This design was run with modified .lib files in place of the original ASAP7 PDK's. Gate delays, capacitances and power were changed (see the excerpt below), so these are not the results of the original ASAP7. The PDK's .lef, .gds and wire RC files are unchanged.

**config.mk**
```make
export PLATFORM = asap7
export DESIGN_NAME = planificador_sensores
export DESIGN_NICKNAME = d
export VERILOG_FILES = /design/src/rtl/planificador_sensores.sv
export SDC_FILE = /design/constraint.sdc
export NUM_CORES = 1
export LEC_CHECK = 0
export BUFFER_PORTS_ARGS = -buffer_cell BUFx2_ASAP7_75t_R
export CORE_MARGIN = 0.5
export CORE_UTILIZATION = 35
export CORNER = TC
export CTS_CLUSTER_DIAMETER = 5
export DETAILED_ROUTE_END_ITERATION = 10
export REMOVE_ABC_BUFFERS = 1
export SETUP_SLACK_MARGIN = 5.0
export SYNTH_ARGS = -nofsm -noshare
export SYNTH_HDL_FRONTEND = slang
export SYNTH_SLANG_ARGS = --single-unit
export TC_NLDM_LIB_FILES = /design/modified/asap7sc7p5t_AO_RVT_TT_nldm_211120.lib /design/modified/asap7sc7p5t_INVBUF_RVT_TT_nldm_220122.lib /design/modified/asap7sc7p5t_OA_RVT_TT_nldm_211120.lib /design/modified/asap7sc7p5t_SIMPLE_RVT_TT_nldm_211120.lib /design/modified/asap7sc7p5t_SEQ_RVT_TT_nldm_220123.lib
```
**constraint.sdc**
```tcl
# times in ps, capacitances in fF
create_clock -name clk -period 575 [get_ports clk]
set_input_delay 57.5 -clock clk [delete_from_list [all_inputs] [get_ports clk]]
set_output_delay 57.5 -clock clk [all_outputs]
set_load 1 [all_outputs]
```
**src/rtl/planificador_sensores.sv**
```systemverilog
// Round-robin scan scheduler: polls NUM_CH sensors through one shared classification
// and persistence datapath and drives the shared heater/fan/alert outputs.
module planificador_sensores #(
   parameter int NUM_CH      = 4,
   parameter int TEMP_W      = 9,
   parameter int UMBRAL_BAJO = 180,
   parameter int UMBRAL_ALTO = 260,
   parameter int PERSIST     = 6,
   parameter int TIMEOUT     = 15
) (
   input  logic                       clk,
   input  logic                       arst_n,
   output logic [NUM_CH-1:0]          sensor_req,
   input  logic [NUM_CH-1:0]          sensor_valid,
   input  logic [NUM_CH*TEMP_W-1:0]   sensor_dato,
   output logic [$clog2(NUM_CH)-1:0]  canal_activo,
   output logic [NUM_CH-1:0]          ch_alerta,
   output logic [NUM_CH-1:0]          ch_falla,
   output logic                       alerta,
   output logic                       calefactor,
   output logic                       ventilador,
   output logic [1:0]                 estado_fsm
);

   localparam int PTR_W = $clog2(NUM_CH);
   localparam int TMO_W = $clog2(TIMEOUT + 1);
   localparam int CNT_W = $clog2(PERSIST + 1);

   localparam logic [TEMP_W-1:0] BAJO_T    = TEMP_W'(UMBRAL_BAJO);
   localparam logic [TEMP_W-1:0] ALTO_T    = TEMP_W'(UMBRAL_ALTO);
   localparam logic [TMO_W-1:0]  TMO_LIM   = TMO_W'(TIMEOUT - 1);
   localparam logic [CNT_W-1:0]  PERSIST_C = CNT_W'(PERSIST);
   localparam logic [PTR_W-1:0]  PTR_ULT   = PTR_W'(NUM_CH - 1);

   typedef enum logic [1:0] {
      IDLE = 2'b00,
      REQ  = 2'b01,
      EVAL = 2'b10,
      NEXT = 2'b11
   } estado_t;

   typedef enum logic [1:0] {
      CAT_NORMAL = 2'b00,
      CAT_FRIO   = 2'b01,
      CAT_CALOR  = 2'b10
   } cat_t;

   estado_t            estado, estado_sig;
   logic [PTR_W-1:0]   ptr;
   logic [TMO_W-1:0]   tmo_cnt;
   logic [TEMP_W-1:0]  muestra;
   logic [CNT_W-1:0]   cnt_ch [NUM_CH];
   cat_t               cat_ch [NUM_CH];

   logic               valid_sel;
   logic               tmo_fin;
   logic [TEMP_W-1:0]  dato_sel;
   cat_t               cat_nueva, cat_act, cat_sig;
   logic [CNT_W-1:0]   cnt_act, cnt_sig;
   logic               alerta_sig;
   logic               hay_frio, hay_calor;

   assign valid_sel    = sensor_valid[ptr];
   assign dato_sel     = sensor_dato[int'(ptr)*TEMP_W +: TEMP_W];
   assign tmo_fin      = (tmo_cnt == TMO_LIM);
   assign canal_activo = ptr;
   assign estado_fsm   = estado;

   always_ff @(posedge clk) begin
      if (!arst_n) estado <= IDLE;
      else         estado <= estado_sig;
   end

   // A valid sample takes priority over a timeout landing on the same edge.
   always_comb begin
      estado_sig = estado;
      sensor_req = '0;
      case (estado)
         IDLE: estado_sig = REQ;
         REQ: begin
            sensor_req[ptr] = 1'b1;
            if (valid_sel)    estado_sig = EVAL;
            else if (tmo_fin) estado_sig = NEXT;
         end
         EVAL:    estado_sig = NEXT;
         NEXT:    estado_sig = REQ;
         default: estado_sig = IDLE;
      endcase
   end

   // Classification of the captured sample and the resulting persistence update.
   always_comb begin
      cat_nueva = CAT_NORMAL;
      if (muestra < BAJO_T)       cat_nueva = CAT_FRIO;
      else if (muestra >= ALTO_T) cat_nueva = CAT_CALOR;

      cnt_act = cnt_ch[ptr];
      cat_act = cat_ch[ptr];
      cnt_sig = '0;
      cat_sig = CAT_NORMAL;
      if (cat_nueva == CAT_NORMAL) begin
         cnt_sig = '0;
         cat_sig = CAT_NORMAL;
      end else if (cat_nueva == cat_act) begin
         cnt_sig = (cnt_act >= PERSIST_C) ? PERSIST_C : cnt_act + CNT_W'(1);
         cat_sig = cat_act;
      end else begin
         cnt_sig = CNT_W'(1);
         cat_sig = cat_nueva;
      end
      alerta_sig = (cnt_sig == PERSIST_C);
   end

   always_comb begin
      hay_frio  = 1'b0;
      hay_calor = 1'b0;
      for (int i = 0; i < NUM_CH; i++) begin
         if (ch_alerta[i] && cat_ch[i] == CAT_FRIO)  hay_frio  = 1'b1;
         if (ch_alerta[i] && cat_ch[i] == CAT_CALOR) hay_calor = 1'b1;
      end
   end

   always_ff @(posedge clk) begin
      if (!arst_n) begin
         ptr        <= '0;
         tmo_cnt    <= '0;
         muestra    <= '0;
         ch_alerta  <= '0;
         ch_falla   <= '0;
         alerta     <= 1'b0;
         calefactor <= 1'b0;
         ventilador <= 1'b0;
         for (int i = 0; i < NUM_CH; i++) begin
            cnt_ch[i] <= '0;
            cat_ch[i] <= CAT_NORMAL;
         end
      end else begin
         case (estado)
            IDLE: begin
               ptr     <= '0;
               tmo_cnt <= '0;
            end
            REQ: begin
               tmo_cnt <= tmo_cnt + TMO_W'(1);
               if (valid_sel) begin
                  muestra       <= dato_sel;
                  ch_falla[ptr] <= 1'b0;
               end else if (tmo_fin) begin
                  ch_falla[ptr] <= 1'b1;
               end
            end
            EVAL: begin
               cnt_ch[ptr]    <= cnt_sig;
               cat_ch[ptr]    <= cat_sig;
               ch_alerta[ptr] <= alerta_sig;
            end
            NEXT: begin
               ptr     <= (ptr == PTR_ULT) ? '0 : ptr + PTR_W'(1);
               tmo_cnt <= '0;
            end
            default: ;
         endcase

         // Opposing alerts cancel both actuators but keep the global alert.
         alerta     <= |ch_alerta;
         calefactor <= hay_frio & ~hay_calor;
         ventilador <= hay_calor & ~hay_frio;
      end
   end

endmodule

```
**asap7_excerpts/config.mk**
```make
# From asap7/config.mk (excerpt)
# A value set with ?= is a default, which the design's own settings replace.
export DONT_USE_CELLS          = *x1p*_ASAP7* *xp*_ASAP7*
export DONT_USE_CELLS          += SDF* ICG*
export PLACE_DENSITY ?= 0.60
export MIN_ROUTING_LAYER       ?= M2
export MIN_CLK_ROUTING_LAYER   ?= M4
export MAX_ROUTING_LAYER       ?= M7
```
**asap7_excerpts/tech.lef**
```lef
# From asap7/lef/asap7_tech_1x_201209.lef (excerpt)
LAYER M2
  TYPE ROUTING ;
  DIRECTION HORIZONTAL ;
  WIDTH 0.018 ;
  PITCH 0.045 0.036 ;
END M2
LAYER M3
  TYPE ROUTING ;
  DIRECTION VERTICAL ;
  PITCH 0.036 ;
  WIDTH 0.018 ;
END M3
LAYER M4
  TYPE ROUTING ;
  DIRECTION HORIZONTAL ;
  PITCH 0.048 ;
  WIDTH 0.024 ;
END M4
LAYER M5
  TYPE ROUTING ;
  DIRECTION VERTICAL ;
  PITCH 0.048 ;
  WIDTH 0.024 ;
END M5
LAYER M6
  TYPE ROUTING ;
  DIRECTION HORIZONTAL ;
  PITCH 0.064 ;
  WIDTH 0.032 ;
END M6
LAYER M7
  TYPE ROUTING ;
  DIRECTION VERTICAL ;
  PITCH 0.064 ;
  WIDTH 0.032 ;
  TYPE ROUTING ;
  DIRECTION VERTICAL ;
END M7
# From asap7/lef/asap7sc7p5t_28_R_1x_220121a.lef (excerpt)
SITE asap7sc7p5t
  CLASS CORE ;
  SIZE 0.054 BY 0.270 ;
END asap7sc7p5t
```
**asap7_excerpts/setRC.tcl**
```tcl
# From asap7/setRC.tcl (excerpt)
# kohm/um and fF/um, for estimates until the routed wires are extracted.
set_layer_rc -layer M2 -resistance 4.62311E-02 -capacitance 1.84542E-01
set_layer_rc -layer M3 -resistance 3.63251E-02 -capacitance 1.53955E-01
set_layer_rc -layer M4 -resistance 2.03083E-02 -capacitance 1.89434E-01
set_layer_rc -layer M5 -resistance 1.93005E-02 -capacitance 1.71593E-01
set_layer_rc -layer M6 -resistance 1.18619E-02 -capacitance 1.76146E-01
set_layer_rc -layer M7 -resistance 1.25311E-02 -capacitance 1.47030E-01
set_wire_rc -signal -resistance 3.23151E-02 -capacitance 1.73323E-01
set_wire_rc -clock -resistance 5.13971E-02 -capacitance 1.44549E-01
```
**asap7_excerpts/modified/cells.lib**
```liberty
/* modified .lib: these are not the original PDK's values */
/* An excerpt, not the whole library; the values are the modified ones that the flow read. It holds,
   for a selection of cell families, the type with the most instances after synthesis of the first
   run. Some cells of the worst setup path after synthesis of the first run are included. Some of
   that path's arcs have their delay table, with only the index points near the path's slews and
   loads. Where several tables fit an arc's edges, the slowest sets its delay; tables that set no
   delay on this path are left out. The other tables are samples, cut to their first index points.
   All files have the units and conditions of the first. Other cells, attributes and tables are
   omitted. */
/* /design/modified/asap7sc7p5t_AO_RVT_TT_nldm_211120.lib (modified) */
library (asap7sc7p5t_AO_RVT_TT_nldm_211120) {
  delay_model : table_lookup;
  capacitive_load_unit (1,ff);
  leakage_power_unit : "1pW";
  time_unit : "1ps";
  voltage_unit : "1V";
  nom_voltage : 0.7;
  lu_table_template (delay_template_7x7_x1) {
    variable_1 : input_net_transition;
    variable_2 : total_output_net_capacitance;
  }
  power_lut_template (power_template_7x7_x1) {
    variable_1 : input_transition_time;
    variable_2 : total_output_net_capacitance;
  }
  cell (AO21x1_ASAP7_75t_R) {
    area : 0.08748;
    leakage_power () {
      value : 90.9998;
    }
    pin (Y) {
      direction : output;
      function : "(A1 * A2) + (B)";
      max_capacitance : 46.08;
      timing () {
        related_pin : "A1";
        timing_sense : positive_unate;
        timing_type : combinational;
        cell_rise (delay_template_7x7_x1) {
          index_1 ("5, 10");
          index_2 ("0.72, 1.44");
          values ( \
            "11.7799, 14.092", \
            "12.5627, 14.8737" \
          );
        }
      }
      internal_power () {
        related_pin : "B";
        when : "(!A1 * !A2)";
        rise_power (power_template_7x7_x1) {
          index_1 ("5, 10, 20");
          index_2 ("0.72, 1.44, 2.88");
          values ( \
            "0.118254, 0.122997, 0.126881", \
            "0.113387, 0.117862, 0.121888", \
            "0.108618, 0.11239, 0.11747" \
          );
        }
      }
    }
    pin (A1) {
      direction : input;
      capacitance : 0.66723;
    }
    pin (A2) {
      direction : input;
      capacitance : 0.684024;
    }
    pin (B) {
      direction : input;
      capacitance : 0.684884;
    }
  }
}
/* /design/modified/asap7sc7p5t_INVBUF_RVT_TT_nldm_220122.lib (modified) */
library (asap7sc7p5t_INVBUF_RVT_TT_nldm_211120) {
  lu_table_template (delay_template_7x7_x1) {
    variable_1 : input_net_transition;
    variable_2 : total_output_net_capacitance;
  }
  cell (BUFx2_ASAP7_75t_R) {
    area : 0.0729;
    leakage_power () {
      value : 114.598;
    }
    pin (Y) {
      direction : output;
      function : "A";
      max_capacitance : 92.16;
    }
    pin (A) {
      direction : input;
      capacitance : 0.550307;
    }
  }
  cell (BUFx3_ASAP7_75t_R) {
    area : 0.08748;
    pin (Y) {
      direction : output;
      function : "A";
      max_capacitance : 92.16;
      timing () {
        related_pin : "A";
        timing_sense : positive_unate;
        timing_type : combinational;
        cell_fall (delay_template_7x7_x1) {
          index_1 ("20, 40, 80");
          index_2 ("5.76, 11.52");
          values ( \
            "25.4552, 31.3733", \
            "31.3203, 37.4149", \
            "39.4877, 45.7908" \
          );
        }
      }
    }
    pin (A) {
      direction : input;
      capacitance : 0.648478;
    }
  }
  cell (INVx1_ASAP7_75t_R) {
    area : 0.04374;
    leakage_power () {
      value : 48.6009;
    }
    pin (Y) {
      direction : output;
      function : "!A";
      max_capacitance : 46.08;
      timing () {
        related_pin : "A";
        timing_sense : negative_unate;
        timing_type : combinational;
        cell_fall (delay_template_7x7_x1) {
          index_1 ("40, 80");
          index_2 ("1.44, 2.88");
          values ( \
            "12.654, 17.4541", \
            "16.8397, 23.5696" \
          );
        }
      }
    }
    pin (A) {
      direction : input;
      capacitance : 0.929892;
    }
  }
}
/* /design/modified/asap7sc7p5t_OA_RVT_TT_nldm_211120.lib (modified) */
library (asap7sc7p5t_OA_RVT_TT_nldm_211120) {
  lu_table_template (delay_template_7x7_x1) {
    variable_1 : input_net_transition;
    variable_2 : total_output_net_capacitance;
  }
  power_lut_template (power_template_7x7_x1) {
    variable_1 : input_transition_time;
    variable_2 : total_output_net_capacitance;
  }
  cell (OA211x2_ASAP7_75t_R) {
    area : 0.11664;
    leakage_power () {
      value : 104.574;
    }
    pin (Y) {
      direction : output;
      function : "(A1 * B * C) + (A2 * B * C)";
      max_capacitance : 92.16;
      timing () {
        related_pin : "B";
        timing_sense : positive_unate;
        timing_type : combinational;
        when : "(A1 * !A2 * C)";
        cell_rise (delay_template_7x7_x1) {
          index_1 ("10, 20");
          index_2 ("1.44, 2.88, 5.76");
          values ( \
            "26.1884, 30.0405, 36.4783", \
            "28.4128, 32.263, 38.6945" \
          );
        }
      }
      internal_power () {
        related_pin : "C";
        when : "(!A1 * A2 * B)";
        rise_power (power_template_7x7_x1) {
          index_1 ("5, 10");
          index_2 ("1.44, 2.88, 5.76");
          values ( \
            "0.135014, 0.139449, 0.145115", \
            "0.1336, 0.138134, 0.14419" \
          );
        }
      }
    }
    pin (A1) {
      direction : input;
      capacitance : 0.683329;
    }
    pin (A2) {
      direction : input;
      capacitance : 0.723671;
    }
    pin (B) {
      direction : input;
      capacitance : 0.551337;
    }
    pin (C) {
      direction : input;
      capacitance : 0.566236;
    }
  }
}
/* /design/modified/asap7sc7p5t_SIMPLE_RVT_TT_nldm_211120.lib (modified) */
library (asap7sc7p5t_SIMPLE_RVT_TT_nldm_211120) {
  lu_table_template (delay_template_7x7_x1) {
    variable_1 : input_net_transition;
    variable_2 : total_output_net_capacitance;
  }
  cell (AND2x2_ASAP7_75t_R) {
    area : 0.08748;
    leakage_power () {
      value : 110.842;
    }
    pin (Y) {
      direction : output;
      function : "(A * B)";
      max_capacitance : 92.16;
      timing () {
        related_pin : "A";
        timing_sense : positive_unate;
        timing_type : combinational;
        cell_rise (delay_template_7x7_x1) {
          index_1 ("5, 10, 20");
          index_2 ("1.44, 2.88");
          values ( \
            "15.3048, 18.127", \
            "16.2589, 19.0726", \
            "18.0771, 20.886" \
          );
        }
      }
    }
    pin (A) {
      direction : input;
      capacitance : 0.570325;
    }
    pin (B) {
      direction : input;
      capacitance : 0.62106;
    }
  }
  cell (NAND2x1_ASAP7_75t_R) {
    area : 0.08748;
    leakage_power () {
      value : 84.849;
    }
    pin (Y) {
      direction : output;
      function : "(!A) + (!B)";
      max_capacitance : 46.08;
      timing () {
        related_pin : "B";
        timing_sense : negative_unate;
        timing_type : combinational;
        cell_rise (delay_template_7x7_x1) {
          index_1 ("20, 40, 80");
          index_2 ("0.72, 1.44");
          values ( \
            "8.25121, 10.4035", \
            "11.0211, 13.9576", \
            "14.9747, 19.0318" \
          );
        }
      }
    }
    pin (A) {
      direction : input;
      capacitance : 1.33675;
    }
    pin (B) {
      direction : input;
      capacitance : 1.33695;
    }
  }
  cell (NOR2x1_ASAP7_75t_R) {
    area : 0.08748;
    leakage_power () {
      value : 44.3139;
    }
    pin (Y) {
      direction : output;
      function : "(!A * !B)";
      max_capacitance : 46.08;
      timing () {
        related_pin : "A";
        timing_sense : negative_unate;
        timing_type : combinational;
        cell_rise (delay_template_7x7_x1) {
          index_1 ("10, 20, 40");
          index_2 ("2.88, 5.76, 11.52");
          values ( \
            "16.2783, 25.6142, 44.2148", \
            "18.6017, 27.961, 46.5981", \
            "22.7012, 32.4568, 51.1379" \
          );
        }
      }
    }
    pin (A) {
      direction : input;
      capacitance : 1.30177;
    }
    pin (B) {
      direction : input;
      capacitance : 1.32233;
    }
  }
  cell (OR2x2_ASAP7_75t_R) {
    area : 0.08748;
    leakage_power () {
      value : 85.606;
    }
    pin (Y) {
      direction : output;
      function : "(A) + (B)";
      max_capacitance : 92.16;
      timing () {
        related_pin : "A";
        timing_sense : positive_unate;
        timing_type : combinational;
        cell_rise (delay_template_7x7_x1) {
          index_1 ("5, 10, 20");
          index_2 ("1.44, 2.88, 5.76");
          values ( \
            "14.0176, 16.5736, 21.1459", \
            "15.3542, 17.9222, 22.4967", \
            "17.9053, 20.4403, 25.0129" \
          );
        }
      }
    }
    pin (A) {
      direction : input;
      capacitance : 0.613128;
    }
    pin (B) {
      direction : input;
      capacitance : 0.630124;
    }
  }
  cell (XOR2x2_ASAP7_75t_R) {
    area : 0.16038;
    leakage_power () {
      value : 177.078;
    }
    pin (Y) {
      direction : output;
      function : "(A * !B) + (!A * B)";
      max_capacitance : 92.16;
      timing () {
        related_pin : "A";
        timing_sense : positive_unate;
        timing_type : combinational;
        when : "!B";
        cell_rise (delay_template_7x7_x1) {
          index_1 ("5, 10");
          index_2 ("1.44, 2.88, 5.76");
          values ( \
            "15.2302, 17.8132, 22.24", \
            "16.0278, 18.609, 23.0357" \
          );
        }
      }
    }
    pin (A) {
      direction : input;
      capacitance : 1.17867;
    }
    pin (B) {
      direction : input;
      capacitance : 1.2442;
    }
  }
}
/* /design/modified/asap7sc7p5t_SEQ_RVT_TT_nldm_220123.lib (modified) */
library (asap7sc7p5t_SEQ_RVT_TT_nldm_220123) {
  lu_table_template (delay_template_7x7) {
    variable_1 : input_net_transition;
    variable_2 : total_output_net_capacitance;
  }
  power_lut_template (passive_power_template_7x1) {
    variable_1 : input_transition_time;
  }
  cell (DFFHQNx1_ASAP7_75t_R) {
    area : 0.2916;
    leakage_power () {
      value : 121.761;
    }
    pin (QN) {
      direction : output;
      function : "IQN";
      max_capacitance : 46.08;
      timing () {
        related_pin : "CLK";
        timing_sense : non_unate;
        timing_type : rising_edge;
        cell_rise (delay_template_7x7) {
          index_1 ("5, 10, 20");
          index_2 ("2.88, 5.76");
          values ( \
            "63.2766, 77.3826", \
            "65.1135, 79.2176", \
            "68.5678, 82.6731" \
          );
        }
      }
    }
    pin (CLK) {
      direction : input;
      capacitance : 0.564936;
      internal_power () {
        when : "(!D * !QN)";
        fall_power (passive_power_template_7x1) {
          index_1 ("5, 10, 20");
          values ( \
            "0.441854, 0.439212, 0.43467" \
          );
        }
      }
    }
    pin (D) {
      direction : input;
      capacitance : 0.664998;
    }
    ff (IQN,IQNN) {
      clocked_on : "CLK";
      next_state : "!D";
    }
  }
}
```
# results with the modified .lib
Word-level counts from Yosys, hierarchy flattened
Memory sizes are Yosys's and may differ from the RTL's. A register that Yosys moved wholly into a read port is not among the register bits. Cells that the tools add are included.

Add/sub/neg operators: 3. Multipliers: 1. Order comparisons: 5. Equality and inequality tests: 16. Shift operators: 1. Muxes and demuxes: 43. Bitwise logic cells: 7. Reductions and logical operators: 20.

Operators with widths (number): 36-bit by 7-bit variable part select with 9-bit output (1); 2-bit 2-to-1 mux (14); 1-bit 2-to-1 mux (16); 2-bit == test (second input constant) (7); 3-bit 2-to-1 mux (4); 4-bit 2-to-1 mux (3); 2-bit by 1-bit == test with 1-bit output (second input constant) (5); 9-bit >= comparator (second input constant) (1); 1-bit logical AND (9); 9-bit by 8-bit < comparator with 1-bit output (second input constant) (1); 4-bit one-hot mux with 2 select lines (1); 2-bit by 4-bit multiplier with 6-bit output (second input constant) (1); 2-bit one-hot mux with 3 select lines (1); 2-bit nonzero test (3); 4-bit by 1-bit adder with 4-bit output (second input constant) (1); 4-bit bitwise AND (1); 4-bit bitwise mux (1); 4-bit == test (second input constant) (1); 2-bit zero test (2); 4-bit NOT (1); 4-bit bitwise OR (1); 2-bit one-hot mux with 2 select lines (1); 2-bit AND reduction (2); 2-bit OR reduction (2); 14 further kinds (16).

Flip-flop bits (word level): 28. Bits in writable memories: 20. Logic and storage cells: 107. Memories kept: 2.

Memory list: cnt_ch (words 4, bits a word 3, read ports 1, clocked after Yosys merged registers in 1, wr ports 4, line 52) `logic [CNT_W-1:0] cnt_ch [NUM_CH];`; cat_ch (words 4, bits a word 2, read ports 5, clocked after Yosys merged registers in 1, wr ports 4, line 53) `cat_t cat_ch [NUM_CH];`.

Depth between registers and ports, before layout
Gate-level depths: netlist of the first run.

Depth after elaboration: 8. Gate-level depth with buffers: 8.

Least setup slack after synthesis of the first run
No wires, ideal clock.

Kind: register to register. From: register ptr[1], in the netlist canal_activo[1]. To: register muestra[7]. Arrival time: 221.7 ps. Required time: 553.7 ps. Path slack: 332.0 ps. Cell stages (with the launch flop): 8. Path buffers: 1. Clock period less this slack: 243.0 ps. Cell sequence: DFFHQNx1 -> INVx1 -> OA211x2 -> NOR2x1 -> NAND2x1 -> BUFx3 -> NAND2x1 -> OA211x2.

Cells in the longest elaborated chain, start to end: 3.

RTL lines: from (decl) (line 49) `logic [PTR_W-1:0] ptr;`; from (signal assigned) (line 158) `ptr <= (ptr == PTR_ULT) ? '0 : ptr + PTR_W'(1);`; parallel branches: the longest is 3 deep, another holds 2-bit by 4-bit multiplier with 6-bit output; to (signal assigned) (line 146) `muestra <= dato_sel;`; to (decl) (line 51) `logic [TEMP_W-1:0] muestra;`.

Several ways; the timed one is not identified. The select of a mux whose other input is x is not followed. A chain may end at the register's enable or synchronous reset.

Final worst setup path of the first run
From: register ptr[0], in the netlist canal_activo[0]. To: output port sensor_req[1].

Cells in the longest elaborated chain, start to end: 5.

RTL lines: 2-bit by 3-bit < comparator with 1-bit output (implied by the code) or 2-bit by 1-bit >= comparator with 1-bit output (tied branches) (line 81) `sensor_req[ptr] = 1'b1;`; 1-bit logical AND (implied by the code) (line 81); 1-bit 2-to-1 mux (implied by the code) (line 81); 1-bit demux with 2-bit select (*) (line 81); 4-bit 2-to-1 mux (*) (line 78) `case (estado)`; to (decl) (line 13) `output logic [NUM_CH-1:0] sensor_req,`.

Mark *: on every way between the ends. The rest lies on a longest branch, timed or not.

Cells and area after synthesis of the first run, for the excerpt's cell types
Instances and area: DFFHQNx1 (number 48, total area 13.997 um^2); INVx1 (number 43, total area 1.881 um^2); AO21x1 (number 34, total area 2.974 um^2); AND2x2 (number 28, total area 2.449 um^2); NAND2x1 (number 28, total area 2.449 um^2); OA211x2 (number 26, total area 3.033 um^2); BUFx2 (number 15, total area 1.094 um^2); OR2x2 (number 12, total area 1.050 um^2); NOR2x1 (number 11, total area 0.962 um^2); XOR2x2 (number 2, total area 0.321 um^2); BUFx3 (number 2, total area 0.175 um^2); other types (18) (number 64, total area 8.296 um^2); all cells (number 313, total area 38.681 um^2).

Slew, load and delay along the worst setup path after synthesis of the first run
No wires, ideal clock.

Kind: register to register. Launch clock arrival: 0.0 ps.

Arcs: DFFHQNx1 (arc CLK->QN, edge in and out rise->rise, input transition 0.0 ps, fanout 5, output load 3.95 fF, cell delay 66.7 ps, arrival at the output 66.7 ps); INVx1 (arc A->Y, edge in and out rise->fall, input transition 48.7 ps, fanout 3, output load 1.66 fF, cell delay 14.4 ps, arrival at the output 81.1 ps); OA211x2 (arc C->Y, edge in and out fall->fall, input transition 15.9 ps, fanout 1, output load 1.30 fF, cell delay 37.5 ps, arrival at the output 118.5 ps); NOR2x1 (arc A->Y, edge in and out fall->rise, input transition 14.1 ps, fanout 4, output load 3.45 fF, cell delay 19.1 ps, arrival at the output 137.6 ps); NAND2x1 (arc B->Y, edge in and out rise->fall, input transition 28.6 ps, fanout 6, output load 7.33 fF, cell delay 20.7 ps, arrival at the output 158.3 ps); BUFx3 (arc A->Y, edge in and out fall->fall, input transition 31.0 ps, fanout 10, output load 8.08 fF, cell delay 31.1 ps, arrival at the output 189.4 ps); NAND2x1 (arc B->Y, edge in and out fall->rise, input transition 20.8 ps, fanout 1, output load 0.55 fF, cell delay 7.9 ps, arrival at the output 197.3 ps); OA211x2 (arc B->Y, edge in and out rise->rise, input transition 11.5 ps, fanout 1, output load 0.66 fF, cell delay 24.4 ps, arrival at the output 221.7 ps).

Arrival time: 221.7 ps. Required time: 553.7 ps. Path slack: 332.0 ps.

# results with the modified .lib
==> run metrics, run 1 <==
Nets 397; TritonCTS clock tree built; WP data arrival 333 ps; cell area after synthesis 38.7 um2; Die Footprint 133 um2; run status completed; input/output buffers 52; Final Util 0.417; Worst Reg-to-Reg Cells 5; clock transition at the registers of the reported paths 48 ps; worst-margin pin slew 219 ps; HP Class input port to flop; cts hold-fix bufs 0; worst vdd ir 1.38 mV; drt first pass iters 4; drt total wl 719 um; critical path startpoint category flop; final hold vios 0; Placer Congestion 0.540; synthesis-stage register bit count 48; unrepaired setup endpoints after global routing no; Critical R2R Capture cnt_ch[0][2]; post-synthesis xor/xnor area fraction 0.00829; Fill cells 562; area share of the largest cell type after synthesis 0.362; via/cell ratio 6.48; Worst Hold Endpoint ch_falla[1]; post-synthesis sequential area ratio 0.362; largest net degree at the start of global routing 25; Core Area 107 um2; largest cells by area after synthesis DFFHQNx1 36%, OA211x2 7.8%, AO21x1 7.7%; Area growth, synth to finish 15.4%; Die X-Extent 11.5 um; period utilisation layout 0.680; max-cap violation count 0; number of synthesis warnings 1; share of layout cells above drive strength 1 0.430; DR vias 2,801; Clock Sinks 48; HPWL after DPL 540 um; LEAKAGE 28.6 nW; cell taking the most area after synthesis DFFHQNx1; DRC viols 0; CP Max Fanout 18; Crit. End Element primary output; Root Driver BUFx2; WP data required 518 ps; # setup viols final 0; Slew HR 0.316; grt total ovfl 0; Post-Syn Area per Cell 0.124 um2; Power Density 4500 nW/um2; clock skew 7.30 ps; Initial Util 0.362; CTS Buf Count 5; Tmin final 391 ps; fin. max-slew vios 0; post-CTS setup buffer count 0; remaining antenna violation count 0; row cnt 38; ant diodes 0; simple-gate portion of the synthesized area 0.222; first-pass GRT wire length 1190 um; fmax 2.56 GHz; hold path depth 3; Routed wire per std cell 1.66 um; largest family of logic cells by synthesized area compound AO/OA/AOI/OAI gates; Hold Startpoint sensor_valid[1]; Longest Clk Path Bufs 2; Mapped Cells 313; chip height 11.5 um; Iter 0 DRT Violations 49; htree depth 2; Fin Setup TNS 0 ps; worst skew pair latency 56 ps; commonest non-fill, non-tap cell in the layout BUFx2; post_cts resized 0; io pins 61; synth unique cells 29; Compound-Gate Fraction of Synth Area 0.319; class of the most critical setup path flop to primary output; commonest cells after routing, fill and taps aside 57 x BUFx2, 48 x DFFHQNx1, 43 x INVx1; r2r setup slk 237 ps; vias in the first global route 2,695; adder-cell area share of the yosys netlist 0; all-layer global routing usage 0.0670
[per-layer routing]
layer	up-vias	wire, um	global-route usage
M7	-	0	0
M1	1159	-	-
M4	32	32	0.0171
M2	1502	306	0.155
M3	108	365	0.141
M6	0	0	0
M5	0	13	0.0105
[cell families after synthesis]
family / after synthesis
AOI/OAI and AO/OA: 106
and+or+nand+nor: 95
buffers and inverters: 62
DFF: 48
xor gates and xnor gates: 2
[critical path: stages, from the launching register on]
cell and delay (ps):
DFFHQNx1 99, BUFx3 45, INVx1 49, AND2x2 38, AND2x2 19, BUFx2 16
[cells in the mapped netlist (all sizes together)]
library cell   n
OR3            1
NAND3          2
AO22           1
OA21          13
BUF           19
AO211          3
DFFHQN        48
XOR2           2
OA211         26
NAND2         28
INV           43
OA33           2
AO32           4
AO33           2
AND3           7
OAI22         17
NOR2          11
AND4           3
AND2          28
AOI211         2
OR2           13
AO221          1
AND5           1
OA22           1
AO21          34
OR4            1
[sequential cells by signal, summed over array words and instances (netlist names), named ones only]
name / flops
alerta: 1
calefactor: 1
canal_activo: 2
cat_ch: 8
ch_alerta: 4
ch_falla: 4
cnt_ch: 12
estado_fsm: 2
muestra: 7
tmo_cnt: 4
ventilador: 1
[how the worst max path moves through the flow]
stage	from	end	slack [ps]	cells after the start
6_report	canal_activo[0]	sensor_req[1]	184	5
2_1_floorplan	canal_activo[0]	cnt_ch[1][2]	261	5
3_3_place_gp	flop	cnt_ch[0][2]	245	5
3_5_place_dp	flop	cnt_ch[0][2]	245	5
5_1_grt	canal_activo[0]	sensor_req[1]	171	5
4_1_cts	canal_activo[0]	sensor_req[1]	184	5
[per-stage QoR]
| stage | worst slack (ps) | instances | cell area, um2 | total power [mW] | hold WS [ps] |
|---|---|---|---|---|---|
| after floorplan | 261 | 294 | 37.1 | 0.113 | 56.6 |
| after global placement | 245 | 424 | 43.3 | 0.122 | 58.8 |
| after detailed placement | 245 | 424 | 43.3 | 0.122 | 59.3 |
| after CTS | 184 | 432 | 44.6 | 0.202 | 26.3 |
| after global routing | 171 | 432 | 44.6 | 0.206 | 24.5 |
| final | 184 | 432 | 44.6 | 0.201 | 26.8 |
[final cells by class]
| type | instances | area, um2 | area share |
|---|---|---|---|
| clock buffers | 8 | 1.33 | 0.0297 |
| flip-flops and latches | 48 | 14.0 | 0.314 |
| multi-input cells | 203 | 21.2 | 0.476 |
| repair buffers | 54 | 3.97 | 0.0889 |
| inverters | 43 | 1.88 | 0.0421 |
| well taps | 76 | 2.22 | 0.0497 |
[where the power goes]
group | switching, mW | internal [mW] | leakage, nW
clock network | 0.0384 | 0.0436 | 1.58
registers | 0.00408 | 0.0783 | 5.60
logic | 0.0195 | 0.0169 | 21.4
total | 0.0620 | 0.139 | 28.6
Power figures use the tool's default switching activity.
==> run 2: changes to the inputs <==
Settings changed: ABC_AREA set to 1.
Clock period 575 ps to 350 ps, I/O delays scaled along.
# results with the modified .lib
==> run 2 against run 1 <==
  * Cell count rose by 4.6%
  * Total power is 29% higher
  * Flip-flop and latch count unchanged
  * Largest power group unchanged
  * Sequential share of layout area is 0.31 points lower
  * Design area rose by 1.0%
  * Global-route usage increased by 0.35 points
==> run metrics, run 2 <==
run status completed; first-pass GRT wire length 1220 um (+2.8%); fmax 3.56 GHz; drt total wl 759 um (+5.6%); fin. max-slew vios 0 (unchanged); max-cap violation count 0 (unchanged); input/output buffers 52 (unchanged); post-CTS setup buffer count 0 (unchanged); Placer Congestion 0.543 (+0.52%); FFs w/ async S/R, synth 0 (unchanged); Hold Slack 7.71 ps (-19.1 ps); drt first pass iters 4 (unchanged); worst vdd ir 1.78 mV (+29%); DRC viols 0 (unchanged); # setup viols final 0 (unchanged); Initial Util 0.355 (-0.00685); largest cells by area after synthesis DFFHQNx1 36%, NAND2x1 8.2%, INVx1 6.2%; cell area after synthesis 39.4 um2 (+1.7%); post-synthesis sequential area ratio 0.356 (-0.00617); CP Max Fanout 11 (-7); Core Area 111 um2 (+3.7%); most flop-heavy register cnt_ch; Slew HR 0.657 (+0.341); Fin Setup TNS 0 ps (unchanged); worst-margin pin slew 110 ps (-109 ps); clock skew 6.11 ps (-1.20 ps); ant diodes 0 (unchanged); via/cell ratio 6.28 (-3.1%); most frequent cell after synthesis INVx1; HPWL after DPL 585 um (+8.3%); Post-Syn Area per Cell 0.123 um2 (-0.49%); cell taking the most area after synthesis DFFHQNx1; commonest non-fill, non-tap cell in the layout BUFx2; cts hold-fix bufs 7 (+7); clock transition at the registers of the reported paths 41 ps (-7 ps); Final Util 0.407 (-0.0108); Crit. End Element primary output; Top Registers cnt_ch x12, cat_ch x8, muestra x7; Die Footprint 135 um2 (+1.6%); Clock Sinks 48 (unchanged); final instance area 45.1 um2 (+1.0%); share of layout cells above drive strength 1 0.332 (-0.0982); Routed wire per std cell 1.68 um (+0.89%); io pins 61 (unchanged); final hold vios 0 (unchanged); grt total ovfl 0 (unchanged); Nets 418 (+5.3%); Fill cells 571 (+1.6%); HP Class input port to flop; Root Driver BUFx2; remaining antenna violation count 0 (unchanged); post_cts resized 0 (unchanged); Longest Clk Path Bufs 2 (unchanged); WP data arrival 246 ps (-88 ps); Mapped Cells 320 (+2.2%); Iter 0 DRT Violations 33 (-33%); Die X-Extent 11.6 um (+0.79%); chip height 11.6 um (+0.79%); vias in the first global route 2,707 (+0.45%); Largest register FFs 12 (unchanged); Synth Flop Type DFFHQNx1; period utilisation layout 0.802; DR vias 2,839 (+1.4%); TritonCTS clock tree built; largest net degree at the start of global routing 21 (-16%); commonest cells after routing, fill and taps aside 64 x BUFx2, 56 x INVx1, 48 x DFFHQNx1; area share of the largest cell type after synthesis 0.356 (-0.00617); all-layer global routing usage 0.0705 (+0.00352); row cnt 39 (+2.6%); LEAKAGE 29.1 nW (+1.6%); htree depth 2 (unchanged); unrepaired setup endpoints after global routing no; synthesis-stage register bit count 48 (unchanged); CTS Buf Count 5 (unchanged); WP data required 315 ps (-202 ps); critical path startpoint category flop; Tmin final 281 ps; Power Density 5760 nW/um2 (+28%); class of the most critical setup path flop to primary output; Area growth, synth to finish 14.6%; synth unique cells 34 (+17%); worst skew pair latency 53 ps (-3 ps); number of synthesis warnings 1 (unchanged); top post-synthesis cells by count 56 x INVx1, 48 x DFFHQNx1, 37 x NAND2x1, 20 x AOI21x1, 17 x AND2x2; DP Area 44.2 um2 (+2.1%)
==> run 2: path summary, 6_finish.rpt <==
path              startpoint            end  slack, ps  depth (start not counted)
max          canal_activo[0]  sensor_req[3]         69                          4
min           sensor_dato[6]     muestra[6]          8                          4
max reg2reg  canal_activo[0]     muestra[3]         79                          7
min reg2reg      ch_falla[0]    ch_falla[0]         57                          1
==> run 2: per-layer routing <==
| metal | wire length (um) | vias to the layer above | track usage |
|---|---|---|---|
| M1 | - | 1164 | - |
| M2 | 319 | 1507 | 0.165 |
| M3 | 359 | 124 | 0.139 |
| M4 | 47 | 44 | 0.0192 |
| M5 | 33 | 0 | 0.0217 |
| M6 | 0 | 0 | 0 |
| M7 | 0 | - | 0 |
==> run 2: cell families (layout without fill, tap and decap cells) <==
| family | after synthesis | count (layout) | share of synthesized area |
|---|---|---|---|
| simple gates | 95 | 95 | 0.223 |
| flops | 48 | 48 | 0.356 |
| xor+xnor | 3 | 3 | 0.0126 |
| compound gates | 97 | 97 | 0.294 |
| buf+inv | 77 | 131 | 0.115 |
==> run 2: metrics by stage <==
step	worst slack [ps]	power [mW]	std cells
6_report	69.3	0.260	452
3_3_place_gp	86.0	0.196	440
2_1_floorplan	62.5	0.181	306
4_1_cts	65.4	0.261	452
5_1_grt	55.2	0.269	452
3_5_place_dp	84.5	0.196	440
==> run 2: layout make-up <==
| class | count | area, um2 | area share |
|---|---|---|---|
| Multi-Input combinational cell | 195 | 20.8 | 0.462 |
| Tap cell | 78 | 2.27 | 0.0505 |
| Inverter | 63 | 2.96 | 0.0657 |
| Timing Repair Buffer | 63 | 4.65 | 0.103 |
| Sequential cell | 48 | 14.0 | 0.310 |
| Clock buffer | 5 | 0.365 | 0.00809 |
==> run 2: worst max-delay path, stage by stage, from the launching register on <==
cell      delay, ps
DFFHQNx1        101
NOR2x1           24
BUFx3            30
AND2x2           20
BUFx2            17
==> run 2: report_power, final <==
part           switching (mW)  internal [mW]
combinational          0.0349         0.0214
clock                  0.0534         0.0148
sequential            0.00648          0.129
==> run 3: changes to the inputs <==
Clock period 350 ps to 275 ps, I/O delays scaled along.
# results with the modified .lib
==> run 3 against run 2 <==
  * Cell count is 5.8% higher
  * Clock power is 43% higher
  * Utilization is 1.9 points higher
  * Worst setup slack worse by 55 ps
  * Count of clock-buffer cells in the layout is 1 higher
  * Largest cell class unchanged
  * Highest routed layer unchanged
  * Combinational power is 39% higher
==> run metrics, run 3 (synthesis gave the netlist of run 2 again) <==
drt total wl 788 um (+3.8%); critical path's largest stage delay 89 ps (-12 ps); HPWL after DPL 602 um (+2.8%); GRT Max-Usage Layer M2; GR Layer Usage M2 0.170 (+0.00510); class of the most critical setup path flop to flop; Longest Clk Path Bufs 2 (unchanged); Placer Congestion 0.537 (-1.1%); ant diodes 0 (unchanged); Top Registers cnt_ch x12, cat_ch x8, muestra x7; fin. max-slew vios 0 (unchanged); Largest register FFs 12 (unchanged); fin worst setup slack 14.4 ps (-55.0 ps); worst-margin pin slew 110 ps (+0.207 ps); r2r setup slk 14 ps (-64 ps); Fill cells 583 (+2.1%); area occupied by multi-input gates 20.8 um2 (unchanged); Power Density 7350 nW/um2 (+28%); share of layout cells above drive strength 1 0.378 (+0.0459); Critical path buffers and inverters 2 (unchanged); DP Area 44.8 um2 (+1.3%); drt first pass iters 2 (-2); remaining antenna violation count 0 (unchanged); most flop-heavy register cnt_ch; Initial Util 0.355 (unchanged); CTS Buf Count 5 (unchanged); worst vdd ir 3.03 mV (+71%); max-cap violation count 0 (unchanged); chip height 11.6 um (unchanged); Routed wire per std cell 1.65 um (-1.8%); Root Driver BUFx2; # setup viols final 0 (unchanged); vias in the first global route 2,782 (+2.8%); Iter 0 DRT Violations 69 (+110%); M4 Use GR 0.0175 (-0.00178); Setup WS pre-CTS 33.2 ps (-51.3 ps); Die X-Extent 11.6 um (unchanged); M3 usage 0.144 (+0.00478); Final Power 347 uW (+34%); commonest cells after routing, fill and taps aside 81 x BUFx2, 56 x INVx1, 47 x DFFHQNx1; TritonCTS clock tree built; period utilisation layout 0.948; Tmin final 261 ps; grt total ovfl 0 (unchanged); CP Max Fanout 7 (-4); HP Class input port to flop; row cnt 39 (unchanged); DRC viols 0 (unchanged); fmax 3.84 GHz; final instance area 47.2 um2 (+4.8%); clock skew 6.35 ps (+0.245 ps); WP data arrival 303 ps (+57 ps); Area growth, synth to finish 20.0%; commonest non-fill, non-tap cell in the layout BUFx2; Final Util 0.426 (+0.0193); Die Footprint 135 um2 (unchanged); run status completed; LEAKAGE 31.8 nW (+9.4%); Nets 442 (+5.7%); register area 14.0 um2 (+0.10%); input/output buffers 52 (unchanged); clock transition at the registers of the reported paths 44 ps (+3 ps); Crit. End Element flop; WP data required 317 ps (+2 ps); final hold vios 0 (unchanged); Inst Count DP 446 (+1.4%); Core Area 111 um2 (unchanged); DR vias 3,000 (+5.7%); all-layer global routing usage 0.0728 (+0.00224); first-pass GRT wire length 1260 um (+2.9%); Slew HR 0.656 (about the same); largest net degree at the start of global routing 15 (-29%); Clock Sinks 48 (unchanged); io pins 61 (unchanged); worst skew pair latency 54 ps (about the same); unrepaired setup endpoints after global routing no; critical path cell sequence BUFx6f, NOR2x2, AO22x2, NOR2x2, AOI21x1, NAND2x1, AO21x1, AOI21x1, BUFx2; fin cells 478 (+5.8%); htree depth 2 (unchanged); via/cell ratio 6.28 (about the same); CP max stage cell DFFHQNx2; critical path startpoint category flop; Top delay family on crit path flip-flops
[run 3: cell types whose count changed in the layout (fill, tap and decap cells not counted), sizes merged]
| cell | before | now |
|---|---|---|
| INV | 63 | 64 |
| BUF | 68 | 93 |
[run 3: final timing paths]
| check | cells after the start | to | from |
|---|---|---|---|
| setup / recovery | 9 | ch_falla[1] | canal_activo[1] |
| hold / removal | 3 | muestra[5] | sensor_dato[14] |
| setup reg to reg | 9 | ch_falla[1] | canal_activo[1] |
| hold reg to reg | 1 | ch_falla[0] | ch_falla[0] |
[run 3: power by group]
group / internal, mW / switching [mW]
combinational: 0.0311 / 0.0473
clock: 0.0256 / 0.0719
sequential: 0.164 / 0.00719
[run 3: worst min-delay path: stages]
cell and delay (ps):
BUFx2 14, AO221x1 17, OA21x2 21
[run 3: per-layer routing]
layer	up-vias	part of all wire	wire length [um]
M1	1214	-	-
M2	1621	0.41	326
M3	123	0.48	376
M4	42	0.062	49
M5	0	0.046	36
M6	0	0	0
M7	-	0	0
[run 3: repair_timing]
| action | in CTS | in global routing |
|---|---|---|
| setup buffers | 0 | 1 |
| pin swaps | 0 | 0 |
| gates resized for setup | 1 | 0 |
| endpoints found under the setup margin | 1 | 1 |
| hold endpoints to repair | 13 | 5 |
| hold buffers | 19 | 5 |
[run 3: layout make-up]
cell class                      instances  area share
Inverter                               63      0.0627
Clock buffer                            6     0.00988
Timing Repair Buffer                   87       0.140
Tap cell                               78      0.0482
Clock inverter                          1     0.00123
Multi-Input combinational cell        195       0.441
Sequential cell                        48       0.297
[run 3: per-stage QoR]
stage / TNS (ps) / hold WS (ps)
5_1_grt: 0 / 0.0380
4_1_cts: 0 / 0.153
3_5_place_dp: 0 / 38.8
2_1_floorplan: -81.4 / 21.5
6_report: 0 / 2.82
3_3_place_gp: 0 / 38.5
